--- src/rtl/vga_gain_writer.sv ---
// Writes the AGC's three VGA gain codes to the analog VGA chain over a 3-wire serial bus.
// After each write it waits out the analog settling time, then pulses settled.
module vga_gain_writer #(
    parameter int unsigned CLK_DIV       = 4,
    parameter int unsigned SETTLE_CYCLES = 8,
    parameter logic [2:0]  HEADER        = 3'b101,
    parameter bit          SKIP_SAME     = 1'b1
) (
    input  logic       clk,
    input  logic       RESET,
    input  logic [4:0] vga1_control,
    input  logic [3:0] vga2_control,
    input  logic [3:0] vga3_control,
    input  logic       load,
    output logic       busy,
    output logic       settled,
    output logic       cs_n,
    output logic       sclk,
    output logic       sdata
);

    localparam int unsigned FRAME_W = 16;
    localparam int unsigned WORD_W  = 13;
    localparam int unsigned BIT_W   = 4;
    localparam int unsigned CNT_MAX = (2 * CLK_DIV > SETTLE_CYCLES) ? 2 * CLK_DIV : SETTLE_CYCLES;
    localparam int unsigned CNT_W   = $clog2(CNT_MAX + 1);

    localparam logic [CNT_W-1:0] SETUP_LAST  = CNT_W'(CLK_DIV - 1);
    localparam logic [CNT_W-1:0] HIGH_LAST   = CNT_W'(CLK_DIV - 1);
    localparam logic [CNT_W-1:0] BIT_LAST    = CNT_W'(2 * CLK_DIV - 1);
    localparam logic [CNT_W-1:0] SETTLE_LAST = CNT_W'(SETTLE_CYCLES - 1);
    localparam logic [BIT_W-1:0] LAST_BIT    = BIT_W'(FRAME_W - 1);

    typedef enum logic [2:0] {
        IDLE,
        SETUP,
        SHIFT,
        SETTLE,
        SKIP
    } state_t;

    state_t              state;
    logic [CNT_W-1:0]    cnt;
    logic [BIT_W-1:0]    bit_idx;
    logic [FRAME_W-1:0]  shreg;
    logic [WORD_W-1:0]   cur_word;
    logic [WORD_W-1:0]   last_word;
    logic                last_valid;
    logic                pending;

    logic [FRAME_W-1:0]  frame_c;
    logic [WORD_W-1:0]   word_c;
    logic                skip_c;

    // Frame as it would be sent if captured this cycle
    assign frame_c = {HEADER, vga1_control, vga2_control, vga3_control};
    assign word_c  = frame_c[WORD_W-1:0];
    assign skip_c  = SKIP_SAME && last_valid && (word_c == last_word);

    always_ff @(posedge clk) begin
        if (RESET) begin
            state      <= IDLE;
            cnt        <= '0;
            bit_idx    <= '0;
            shreg      <= '0;
            cur_word   <= '0;
            last_word  <= '0;
            last_valid <= 1'b0;
            pending    <= 1'b0;
            busy       <= 1'b0;
            settled    <= 1'b0;
            cs_n       <= 1'b1;
            sclk       <= 1'b0;
            sdata      <= 1'b0;
        end else begin
            settled <= 1'b0;
            // Loads arriving mid-operation coalesce into one deferred request
            if (state != IDLE && load) begin
                pending <= 1'b1;
            end

            case (state)
                IDLE: begin
                    if (load || pending) begin
                        shreg    <= frame_c;
                        cur_word <= word_c;
                        pending  <= 1'b0;
                        cnt      <= '0;
                        bit_idx  <= '0;
                        busy     <= 1'b1;
                        if (skip_c) begin
                            state   <= SKIP;
                            settled <= 1'b1;
                        end else begin
                            state <= SETUP;
                            cs_n  <= 1'b0;
                            sdata <= frame_c[FRAME_W-1];
                        end
                    end
                end

                SETUP: begin
                    if (cnt == SETUP_LAST) begin
                        state <= SHIFT;
                        cnt   <= '0;
                        sclk  <= 1'b1;
                    end else begin
                        cnt <= cnt + CNT_W'(1);
                    end
                end

                SHIFT: begin
                    if (cnt == BIT_LAST) begin
                        cnt <= '0;
                        if (bit_idx == LAST_BIT) begin
                            state      <= SETTLE;
                            cs_n       <= 1'b1;
                            sdata      <= 1'b0;
                            last_word  <= cur_word;
                            last_valid <= 1'b1;
                            settled    <= (SETTLE_CYCLES == 1);
                        end else begin
                            bit_idx <= bit_idx + BIT_W'(1);
                            sclk    <= 1'b1;
                        end
                    end else begin
                        cnt <= cnt + CNT_W'(1);
                        // Falling sclk: present the next bit for the following rising edge
                        if (cnt == HIGH_LAST) begin
                            sclk <= 1'b0;
                            if (bit_idx != LAST_BIT) begin
                                sdata <= shreg[FRAME_W-2];
                                shreg <= {shreg[FRAME_W-2:0], 1'b0};
                            end
                        end
                    end
                end

                SETTLE: begin
                    if (cnt == SETTLE_LAST) begin
                        state <= IDLE;
                        cnt   <= '0;
                        busy  <= 1'b0;
                    end else begin
                        cnt     <= cnt + CNT_W'(1);
                        settled <= ((cnt + CNT_W'(1)) == SETTLE_LAST);
                    end
                end

                SKIP: begin
                    state <= IDLE;
                    busy  <= 1'b0;
                end

                default: begin
                    state <= IDLE;
                    busy  <= 1'b0;
                    cs_n  <= 1'b1;
                    sclk  <= 1'b0;
                    sdata <= 1'b0;
                end
            endcase
        end
    end

endmodule

--- config.mk ---
export PLATFORM = asap7
export DESIGN_NAME = vga_gain_writer
export DESIGN_NICKNAME = d
export VERILOG_FILES = /design/src/rtl/vga_gain_writer.sv
export SDC_FILE = /design/constraint.sdc
export NUM_CORES = 1
export LEC_CHECK = 0
export BUFFER_PORTS_ARGS = -buffer_cell BUFx2_ASAP7_75t_R
export CAP_MARGIN = 10
export CELL_PAD_IN_SITES_DETAIL_PLACEMENT = 1
export CELL_PAD_IN_SITES_GLOBAL_PLACEMENT = 2
export CORE_MARGIN = 1
export CORE_UTILIZATION = 40
export CORNER = TC
export DETAILED_ROUTE_END_ITERATION = 10
export PLACE_DENSITY = 0.9
export SKIP_LAST_GASP = 1
export SLEW_MARGIN = 20
export SYNTH_ARGS = -nofsm -noshare
export SYNTH_HDL_FRONTEND = slang
export SYNTH_SLANG_ARGS = --single-unit
--- constraint.sdc ---
# times in ps, capacitances in fF
create_clock -name clk -period 380 [get_ports clk]
set_clock_uncertainty 20 [all_clocks]
set_input_delay 76 -clock clk [delete_from_list [all_inputs] [get_ports clk]]
set_output_delay 76 -clock clk [all_outputs]
set_load 10 [all_outputs]
## Yosys cells after proc, flatten, opt, wreduce, memory -nomap -nowiden

Index checks and enable logic that the tools add are counted.
Widths: inputs -> output; s select.

| storage, ports and cells | value |
|---|---|
| logic and storage cells | 109 |
| bits in registers | 59 |

| operators by class | value |
|---|---|
| eq/ne operators | 24 |
| bitwise operators | 3 |
| mux-type cells | 46 |
| reduce and logical (&&, ||, !) cells | 21 |
| add/sub/neg operators | 2 |

Operators by type and width:

| operator | number |
|---|---|
| $mux 15 | 4 |
| $pmux 15 s2 | 1 |
| $mux 1 | 22 |
| $mux 4 | 5 |
| $ne 2x2->1 const B | 10 |
| $mux 3 | 6 |
| $reduce_and 5->1 | 3 |
| $eq 13x13->1 | 1 |
| $ne 3x3->1 const B | 4 |
| $pmux 1 s3 | 4 |
| $pmux 3 s4 | 1 |
| $pmux 4 s3 | 1 |
| $add 4x1->4 const B | 2 |
| $eq 4x3->1 const B | 2 |
| $pmux 4 s2 | 1 |
| $reduce_and 4->1 | 2 |
| $eq 3x2->1 const B | 2 |
| $reduce_and 3->1 | 2 |
| $reduce_and 6->1 | 1 |
| $reduce_bool 3->1 | 2 |
| $reduce_or 3->1 | 2 |
| $eq 4x2->1 const B | 1 |
| $eq 4x4->1 const B | 1 |
| $ne 4x4->1 const B | 1 |
| 10 further kinds | 15 |

## Longest topological paths before layout

Gate-level depths: netlist (run 1).

| depth | value |
|---|---|
| word-level depth | 5 |
| depth in mapped cells | 8 |
| gate-level depth less buffers | 5 |

## Worst setup path after synthesis (run 1)

OpenSTA, ideal clock, no wires.

| timing | value |
|---|---|
| path kind | reg2reg |
| start point | register bit_idx[0] |
| end point | register cs_n |
| period minus slack after synthesis | 308.3 ps |
| required time | 353.3 ps |
| setup time | 6.7 ps |
| path slack | 71.7 ps |
| data arrival time | 281.6 ps |
| cell stages (with the launch flop) | 7 |
| cells stage by stage | DFFHQNx1 BUFx6f OR4x1 OR5x1 OA211x2 OR4x1 AO221x1 |

| on the way | value |
|---|---|
| longest elaborated chain between the ends | 3 |

RTL lines:

| what | RTL line | text |
|---|---|---|
| start, declared | 44 | `logic [BIT_W-1:0] bit_idx;` |
| start signal, assigned | 123 | `bit_idx <= bit_idx + BIT_W'(1);` |
| $eq 4x4->1 | 115 | `if (bit_idx == LAST_BIT) begin` |
| $ne 2x2->1 (no source line) | n/a |  |
| $reduce_and 5->1 (no source line) | n/a |  |
| end signal, assigned | 96 | `cs_n <= 1'b0;` |
| end signal, assigned | 117 | `cs_n <= 1'b1;` |
| end signal, assigned | 158 | `cs_n <= 1'b1;` |
| end, declared | 17 | `output logic cs_n,` |

No other way between the ends.
A chain may end at the register's enable or synchronous reset.

## Worst setup path after layout (run 1)

| timing | value |
|---|---|
| start point | register bit_idx[1] |
| end point | register cs_n |

The elaborated chain is that of the path after synthesis.

==> out/qor.txt, run 1 <==
Outcome = finished clean
Flops & latches, synth = 59
Worst-margin pin slew = 90.01 ps
Peak supply drop = 4040 µV
Slew HR = 71.87%
Chip Width = 12.44 µm
Global routing usage on M2 = 16.55%
Clock Pin Slew Worst Setup and Hold Paths = 36 ps
Minimum clock period = 326.3 ps
Initial DRT Pass Iterations = 4
Clock network fraction of total power = 32.7%
Internal = 0.3610 mW
YS warnings = 1
Final hold slack = 4.873 ps
Worst Setup End Kind = register
Post-DP HPWL = 606.5 µm
CTS Buf Count = 9
Avg Vias per Cell = 7.163
Max Cap Viol = 0
Htree depth = 3
M3 Usage GRT = 14.62%
CP Launch Type = register
DR iter-0 viols = 72
Final ANT Viol Nets = 0
Cell variety after synth = 30
Post-CTS Resized = 0
Commonest non-fill, non-tap cells in the layout = DFFHQNx1, OA211x2, NAND2x1
Final Cycle Share = 85.86%
CP max FO = 6
Fin util = 45.64%
Sw power = 0.1678 mW
Busiest grt layer = M2
Fraction of layout cells with a size suffix above 1 = 36.02%
RSZ-0062 raised after global routing = no
CP required = 423 ps
Worst hold path type = input pin to register
DR WL/cell = 2.059 µm
Filler instances = 648
Design Area, Final = 48.55 µm²
DRC = 0
Syn nets = 340
Antenna Cells = 0
Clk buf depth = 2
M4 Track Usage GR = 2.184%
Number of port buffers = 20
Clock root buffer = BUFx2
CP arrival = 369 ps
GRT overflow = 0
Mapped Cells = 324
DP Area = 46.41 µm²
First-pass GRT wire length = 1.415 mm
F_max = 3065 MHz
Post-Syn Area per Cell = 0.1346 µm²
Pins over their slew limit = 0
Clk sinks = 59
Die ar. = 154.8 µm²
Core box area = 106.4 µm²
Overall via count from detail_route = 3030
Power Density = 10890 mW/mm²
Commonest non-fill, non-tap cell in the layout = DFFHQNx1
Starting Density = 41.01%
Layout area overhead = 11.30%
Worst Setup Path Type = register to register
IO Count = 21
Sw Ratio = 31.73%
CTS tree = built
Gate power share = 24.1%
Sequential share of the synthesized area = 39.44%
M4 WL = 51 µm
Post-Syn Area = 43.62 µm²
Die height = 12.44 µm
Row cnt = 38
Setup TNS Final = 0 ps
Overall Power = 0.5289 mW
Setup bufs post-CTS = 0
Final hold vios = 0
Total GRT Usage = 7.215%
Largest net degree at the start of global routing = 36
Final wirelength = 871 µm
Wl on M2 = 366 µm
Final nets = 358
Vias in the first global route = 2937
WL M3 = 439 µm
Worst skew pair latency = 64 ps
Leakage = 39.54 nW
Setup-failing EPs final = 0
# hold bufs at CTS = 0
Sequential share of power = 43.3%
Final GP Congestion = 0.5465
critical path, stage by stage (launching register included):
cell and delay [ps]:
DFFHQNx1 72, OR4x1 58, OR5x1 60, OA211x2 46, OR4x1 40, AO221x1 29
final cells by class:
type	count	area, µm²	share of cell area [%]
Timing Repair Buffer	29	2.245	4.625
Multi-Input combinational cell	209	23.26	47.90
Inverter	34	1.487	3.063
Tap cell	76	2.216	4.565
Clock buffer	12	1.735	3.574
Clock inverter	4	0.4082	0.8408
Sequential cell	59	17.20	35.44
cell usage after synthesis:
cell type	count	area, µm²
AND2x2	10	0.8748
AND5x1	4	0.4666
OR3x1	5	0.4374
OA21x2	6	0.6124
AO21x1	9	0.7873
BUFx2	21	1.531
AOI211x1	15	2.624
OR5x1	3	0.3499
OR2x2	6	0.5249
AO31x2	1	0.2333
AOI221x1	1	0.2041
INVx1	34	1.487
XNOR2x2	2	0.3208
XOR2x2	6	0.9623
AOI21x1	7	0.8165
OA211x2	46	5.365
NOR3x1	1	0.1604
AND3x1	8	0.6998
NOR2x1	6	0.5249
OA22x2	2	0.2916
AO32x1	3	0.3499
DFFHQNx1	59	17.20
AO221x1	2	0.2916
AOI22x1	3	0.4374
NAND2x1	45	3.937
BUFx6f	1	0.1458
OA222x2	1	0.1750
OAI21x1	5	0.5832
OR4x1	7	0.7144
AND4x1	5	0.5103
routing by layer:
layer  share of wire, %  vias up
M3                   50      119
M5                  1.7        0
M4                  5.9       18
M2                   42     1696
M7                    0        -
M6                    0        0
M1                    -     1197
power by group through the flow:
stage	combinational [mW]	clock, mW	sequential (mW)
6_report	0.127	0.173	0.229
2_1_floorplan	0.113	0	0.232
3_5_place_dp	0.127	0	0.237
4_1_cts	0.128	0.175	0.229
5_1_grt	0.134	0.181	0.230
3_3_place_gp	0.126	0	0.237
logic make-up (layout without fill, tap and decap cells):
group,after synthesis,after routing,share of synthesized area [%]
AO/OA/AOI/OAI,101,101,29.28
AND/OR/NAND/NOR,100,100,21.09
flip-flops,59,59,39.44
buffers and inverters,56,79,7.253
XOR/XNOR,8,8,2.941
sequential cells by signal (all words and copies together), names as in the netlist:
name / cells
shreg: 15
cur_word: 13
last_word: 13
bit_idx: 4
cnt: 4
state: 3
busy: 1
cs_n: 1
last_valid: 1
pending: 1
sclk: 1
sdata: 1
settled: 1
stage by stage:
stage,std cells,worst slack (ps)
6_report,423,53.74
5_1_grt,423,47.63
4_1_cts,423,55.02
3_5_place_dp,407,59.44
3_3_place_gp,407,59.48
2_1_floorplan,324,71.66
final timing paths:
path | startpoint | slack (ps) | to | cells past startpoint
worst min-delay path | RESET | 5 | bit_idx[2] | 2
worst max-delay path | bit_idx[1] | 54 | cs_n | 5
worst min register to register | bit_idx[3] | 34 | bit_idx[3] | 1
worst max register to register | bit_idx[1] | 54 | cs_n | 5
Power figures use the tool's default switching activity.
==> run 2, diff against run 1 <==
Settings changed: BUFFER_PORTS_ARGS -buffer_cell BUFx2_ASAP7_75t_R to -buffer_cell BUFx3_ASAP7_75t_R.
==> run 2 against run 1 <==
Clock power is 28% lower. Fmax rose by 0.74%. Count of clock-buffer cells in the layout is 2 lower. Global-route usage shrank 0.11 points. Non-clock buffer count down 1. Via count grew 0.63%. First-iteration DRC count up 43%. Sequential share of layout area rose by 0.37 points. Setup slack improved by 2.4 ps. Critical path type unchanged.
==> out/qor.txt, run 2 (synthesis gave the netlist of run 1 again) <==
Largest reg by FF count = shreg
Clock Pin Slew Worst Setup and Hold Paths = 38 ps (+2 ps)
Worst Setup End Kind = register
Antenna Cells = 0 (unchanged)
Design Area, Final = 48.06 µm² (-1.0%)
Total GRT Usage = 7.105% (-0.11 points)
Fin util = 45.18% (-0.47 points)
Htree depth = 3 (unchanged)
Leakage = 38.97 nW (-1.4%)
F_max = 3088 MHz (+0.74%)
Largest registers = shreg: 15 flops, cur_word: 13 flops, last_word: 13 flops
Slew HR = 71.76% (-0.11 points)
Power Density = 10020 mW/mm² (-8.0%)
Clk sinks = 59 (unchanged)
Clock root buffer = BUFx2
Final GP Congestion = 0.5599 (+2.5%)
Sw power = 0.1681 mW (+0.15%)
Final Cycle Share = 85.22% (-0.63 points)
CP Launch Type = register
Avg Vias per Cell = 7.225 (+0.87%)
Peak supply drop = 2494 µV (-38%)
Internal = 0.3136 mW (-13%)
Overall via count from detail_route = 3049 (+0.63%)
Layout area overhead = 10.16%
Worst skew pair latency = 65 ps (about the same)
Gate power share = 26.8% (+2.7 points)
CP required = 423 ps (about the same)
Clock network fraction of total power = 25.8% (-6.9 points)
Commonest non-fill, non-tap cells in the layout = DFFHQNx1, OA211x2, NAND2x1
DR WL/cell = 2.038 µm (-1.0%)
Final wirelength = 860 µm (-1.3%)
DRC = 0 (unchanged)
CP arrival = 367 ps (-2 ps)
DR iter-0 viols = 103 (+43%)
Row cnt = 38 (unchanged)
Largest net degree at the start of global routing = 36 (unchanged)
Setup TNS Final = 0 ps (unchanged)
Setup-failing EPs final = 0 (unchanged)
Max Cap Viol = 0 (unchanged)
CP max FO = 6 (unchanged)
Final hold vios = 0 (unchanged)
CTS tree = built
Core box area = 106.4 µm² (unchanged)
Post-CTS Resized = 0 (unchanged)
GRT overflow = 0 (unchanged)
Starting Density = 41.01% (unchanged)
Fraction of layout cells with a size suffix above 1 = 35.84% (-0.18 points)
Sequential share of power = 47.5% (+4.2 points)
First-pass GRT wire length = 1.378 mm (-2.6%)
Outcome = finished clean
Die height = 12.44 µm (unchanged)
Worst-margin pin slew = 90.37 ps (+0.3535 ps)
Worst hold path type = input pin to register
IO Count = 21 (unchanged)
Final nets = 357 (-0.28%)
Chip Width = 12.44 µm (unchanged)
DP Area = 46.61 µm² (+0.44%)
Final ANT Viol Nets = 0 (unchanged)
Post-DP HPWL = 599.1 µm (-1.2%)
Sw Ratio = 34.89% (+3.2 points)
Clk buf depth = 2 (unchanged)
Max reg flops = 15 (unchanged)
CTS Buf Count = 9 (unchanged)
# hold bufs at CTS = 0 (unchanged)
Die ar. = 154.8 µm² (unchanged)
Minimum clock period = 323.8 ps (-2.411 ps)
Setup bufs post-CTS = 0 (unchanged)
Vias in the first global route = 2837 (-3.4%)
Worst Setup Path Type = register to register
Number of port buffers = 20 (unchanged)
RSZ-0062 raised after global routing = no
Initial DRT Pass Iterations = 4 (unchanged)
Commonest non-fill, non-tap cell in the layout = DFFHQNx1
Pins over their slew limit = 0 (unchanged)
==> run 2: final timing paths <==
kind | to | start | slack, ps | cells after the start
worst max-delay path | cs_n | bit_idx[1] | 56 | 5
worst min-delay path | cur_word[2] | vga3_control[2] | 19 | 2
worst min register to register | bit_idx[3] | bit_idx[3] | 33 | 1
worst max register to register | cs_n | bit_idx[1] | 56 | 5
==> run 2: layer usage <==
metal  up-vias  track usage, %  wire, µm
M7           -               0         0
M6           0               0         0
M5           0           2.096        17
M4          16           2.237        58
M3         138           13.79       418
M2        1700           16.59       366
M1        1195               -         -
==> run 2: area by class of cell <==
class / count / area, µm²
Clock inverter: 6 / 0.5832
Inverter: 34 / 1.487
Timing Repair Buffer: 28 / 2.449
Multi-Input combinational cell: 209 / 23.26
Tap cell: 76 / 2.216
Clock buffer: 10 / 0.8602
Fill cell: 668 / 58.32
Sequential cell: 59 / 17.20
==> run 2: stage by stage <==
stage	worst slack, ps	power (mW)	std cells	hold slack [ps]
6_report	56.15	0.4817	422	19.40
5_1_grt	41.40	0.4979	422	12.05
4_1_cts	55.83	0.4842	422	17.30
3_5_place_dp	62.46	0.3658	406	33.89
3_3_place_gp	63.68	0.3646	406	33.54
2_1_floorplan	71.66	0.3456	324	31.28
==> run 2: power by group through the flow <==
stage | Clock (mW) | Combinational, mW | Sequential [mW]
6_report | 0.124 | 0.129 | 0.229
5_1_grt | 0.133 | 0.135 | 0.230
4_1_cts | 0.126 | 0.129 | 0.229
3_5_place_dp | 0 | 0.129 | 0.237
3_3_place_gp | 0 | 0.128 | 0.237
2_1_floorplan | 0 | 0.113 | 0.232
==> run 2: critical path, stage by stage, from the launching register on <==
cell and delay (ps):
DFFHQNx1 72, OR4x1 58, OR5x1 58, OA211x2 45
OR4x1 41, AO221x1 29
==> run 3, diff against run 2 <==
Settings changed: REMOVE_ABC_BUFFERS set to 1, SLEW_MARGIN 20 to not set.
==> run 3 against run 2 <==
Via count is 1.4% lower. Combinational power about the same. Critical path depth unchanged. Setup slack worse by 1.8 ps. First-iteration DRC count is 3.9% higher. Sequential share of layout area shrank 0.23 points. Highest routed layer unchanged.
==> out/qor.txt, run 3 (synthesis gave the netlist of run 1 again) <==
Clock root buffer = BUFx2
Worst Setup End Kind = register
# hold bufs at CTS = 0 (unchanged)
DR iter-0 viols = 107 (+3.9%)
Wl on M2 = 345 µm (-5.7%)
Fraction of layout cells with a size suffix above 1 = 35.84% (unchanged)
Clk sinks = 59 (unchanged)
Fin util = 45.46% (+0.29 points)
CP required = 422 ps (about the same)
Avg Vias per Cell = 7.123 (-1.4%)
WL M3 = 434 µm (+3.8%)
Largest reg by FF count = shreg
Worst-margin pin slew = 99.97 ps (+9.599 ps)
Starting Density = 41.01% (unchanged)
Clock Pin Slew Worst Setup and Hold Paths = 35 ps (-3 ps)
Outcome = finished clean
IO Count = 21 (unchanged)
Worst Setup Path Type = register to register
Die height = 12.44 µm (unchanged)
Final hold vios = 0 (unchanged)
Chip Width = 12.44 µm (unchanged)
Initial DRT Pass Iterations = 4 (unchanged)
CTS tree = built
Final GP Congestion = 0.5317 (-5.0%)
Critical path's slowest cell = DFFHQNx1
Commonest non-fill, non-tap cell in the layout = DFFHQNx1
Sequential share of power = 45.8% (-1.7 points)
Non-Filler Instances = 422 (unchanged)
Largest net degree at the start of global routing = 32 (-11%)
Htree depth = 3 (unchanged)
GRT overflow = 0 (unchanged)
Layout area overhead = 10.86%
Leakage = 39.51 nW (+1.4%)
F_max = 3070 MHz (-0.56%)
Row cnt = 38 (unchanged)
First-pass GRT wire length = 1.434 mm (+4.1%)
Post-CTS Resized = 0 (unchanged)
Vias in the first global route = 3010 (+6.1%)
Worst hold path type = input pin to register
Clock network fraction of total power = 28.3% (+2.5 points)
Power Density = 10350 mW/mm² (+3.2%)
Sw power = 0.1640 mW (-2.4%)
Final wirelength = 863 µm (+0.35%)
Antenna Cells = 0 (unchanged)
Crit-path max cell delay = 72 ps (about the same)
Gate power share = 25.9% (-0.9 points)
Peak supply drop = 3521 µV (+41%)
Largest registers = shreg: 15 flops, cur_word: 13 flops, last_word: 13 flops
CTS Buf Count = 9 (unchanged)
CP arrival = 367 ps (about the same)
CP Cell Sequence = OR4x1 -> OR5x1 -> OA211x2 -> OR4x1 -> AO221x1
DR WL/cell = 2.045 µm (+0.35%)
Max Cap Viol = 0 (unchanged)
DP Area = 46.70 µm² (+0.19%)
Placed Cells = 407 (+0.25%)
M4 WL = 62 µm (+6.9%)
Max reg flops = 15 (unchanged)
Final ANT Viol Nets = 0 (unchanged)
Internal = 0.3363 mW (+7.2%)
R2R cell count = 5 (unchanged)
Total GRT Usage = 7.388% (+0.28 points)
DRC = 0 (unchanged)
Slew HR = 68.76% (-3.0 points)
Minimum clock period = 325.7 ps (+1.838 ps)
Overall via count from detail_route = 3006 (-1.4%)
Clk buf depth = 2 (unchanged)
Post-DP HPWL = 600.4 µm (+0.22%)
Final nets = 358 (+0.28%)
CP dominant cell by count = OR4x1
Dpl ws = 62.76 ps (+0.3045 ps)
Final Cycle Share = 85.71% (+0.48 points)
Commonest non-fill, non-tap cells in the layout = DFFHQNx1, OA211x2, NAND2x1
RSZ-0062 raised after global routing = no
Number of port buffers = 20 (unchanged)
Setup-failing EPs final = 0 (unchanged)
Hold path cells = 2 (unchanged)
Sw Ratio = 32.78% (-2.1 points)
Design Area, Final = 48.36 µm² (+0.64%)
Worst skew pair latency = 64 ps (about the same)
CP Launch Type = register
Core box area = 106.4 µm² (unchanged)
CP max FO = 6 (unchanged)
Filler instances = 667 (-0.15%)
Pins over their slew limit = 0 (unchanged)
Die ar. = 154.8 µm² (unchanged)
Final worst setup slack = 54.32 ps (-1.837 ps)
Setup bufs post-CTS = 0 (unchanged)
[run 3: changes by cell type in the layout (fill, tap and decap cells not counted), sizes merged]
cell / change
BUF: +2
INV: -2
[run 3: area by class of cell]
| type | instances | area, µm² | area share (%) |
|---|---|---|---|
| multi-input cells | 209 | 23.26 | 48.09 |
| flip-flops and latches | 59 | 17.20 | 35.57 |
| repair buffers | 29 | 2.537 | 5.246 |
| well taps | 76 | 2.216 | 4.582 |
| inverters | 34 | 1.487 | 3.075 |
| clock buffers | 11 | 1.298 | 2.683 |
| clock inverters | 4 | 0.3645 | 0.7537 |
[run 3: per-layer routing]
layer | track usage [%] | up-vias | share of wire [%]
M1 | - | 1196 | -
M2 | 16.18 | 1673 | 40
M3 | 14.84 | 117 | 50
M4 | 3.000 | 20 | 7.2
M5 | 2.069 | 0 | 2.4
M6 | 0 | 0 | 0
M7 | 0 | - | 0
[run 3: path summary, 6_finish.rpt]
check | from | slack, ps | endpoint
setup / recovery | bit_idx[1] | 54 | cs_n
hold / removal | RESET | 14 | shreg[1]
setup reg to reg | bit_idx[1] | 54 | cs_n
hold reg to reg | bit_idx[3] | 33 | bit_idx[3]
[run 3: power by group through the flow]
stage / clock [mW] / sequential (mW) / combinational (mW)
after floorplan: 0 / 0.236 / 0.103
after detailed placement: 0 / 0.237 / 0.130
after CTS: 0.143 / 0.229 / 0.130
after global routing: 0.150 / 0.230 / 0.136
after global placement: 0 / 0.237 / 0.128
final: 0.141 / 0.229 / 0.130
[run 3: stage by stage]
step | setup TNS, ps | power, mW | hold slack (ps)
6_report | 0 | 0.5003 | 13.75
5_1_grt | 0 | 0.5165 | 6.761
4_1_cts | 0 | 0.5024 | 9.381
3_5_place_dp | 0 | 0.3670 | 34.01
3_3_place_gp | 0 | 0.3651 | 34.09
2_1_floorplan | -656.0 | 0.3387 | 31.27
[run 3: critical path, delay by kind of cell (launching register included)]
kind / cells / cell delay (ps)
and+or+nand+nor: 3 / 157
AOI/OAI and AO/OA: 2 / 73
DFF: 1 / 72
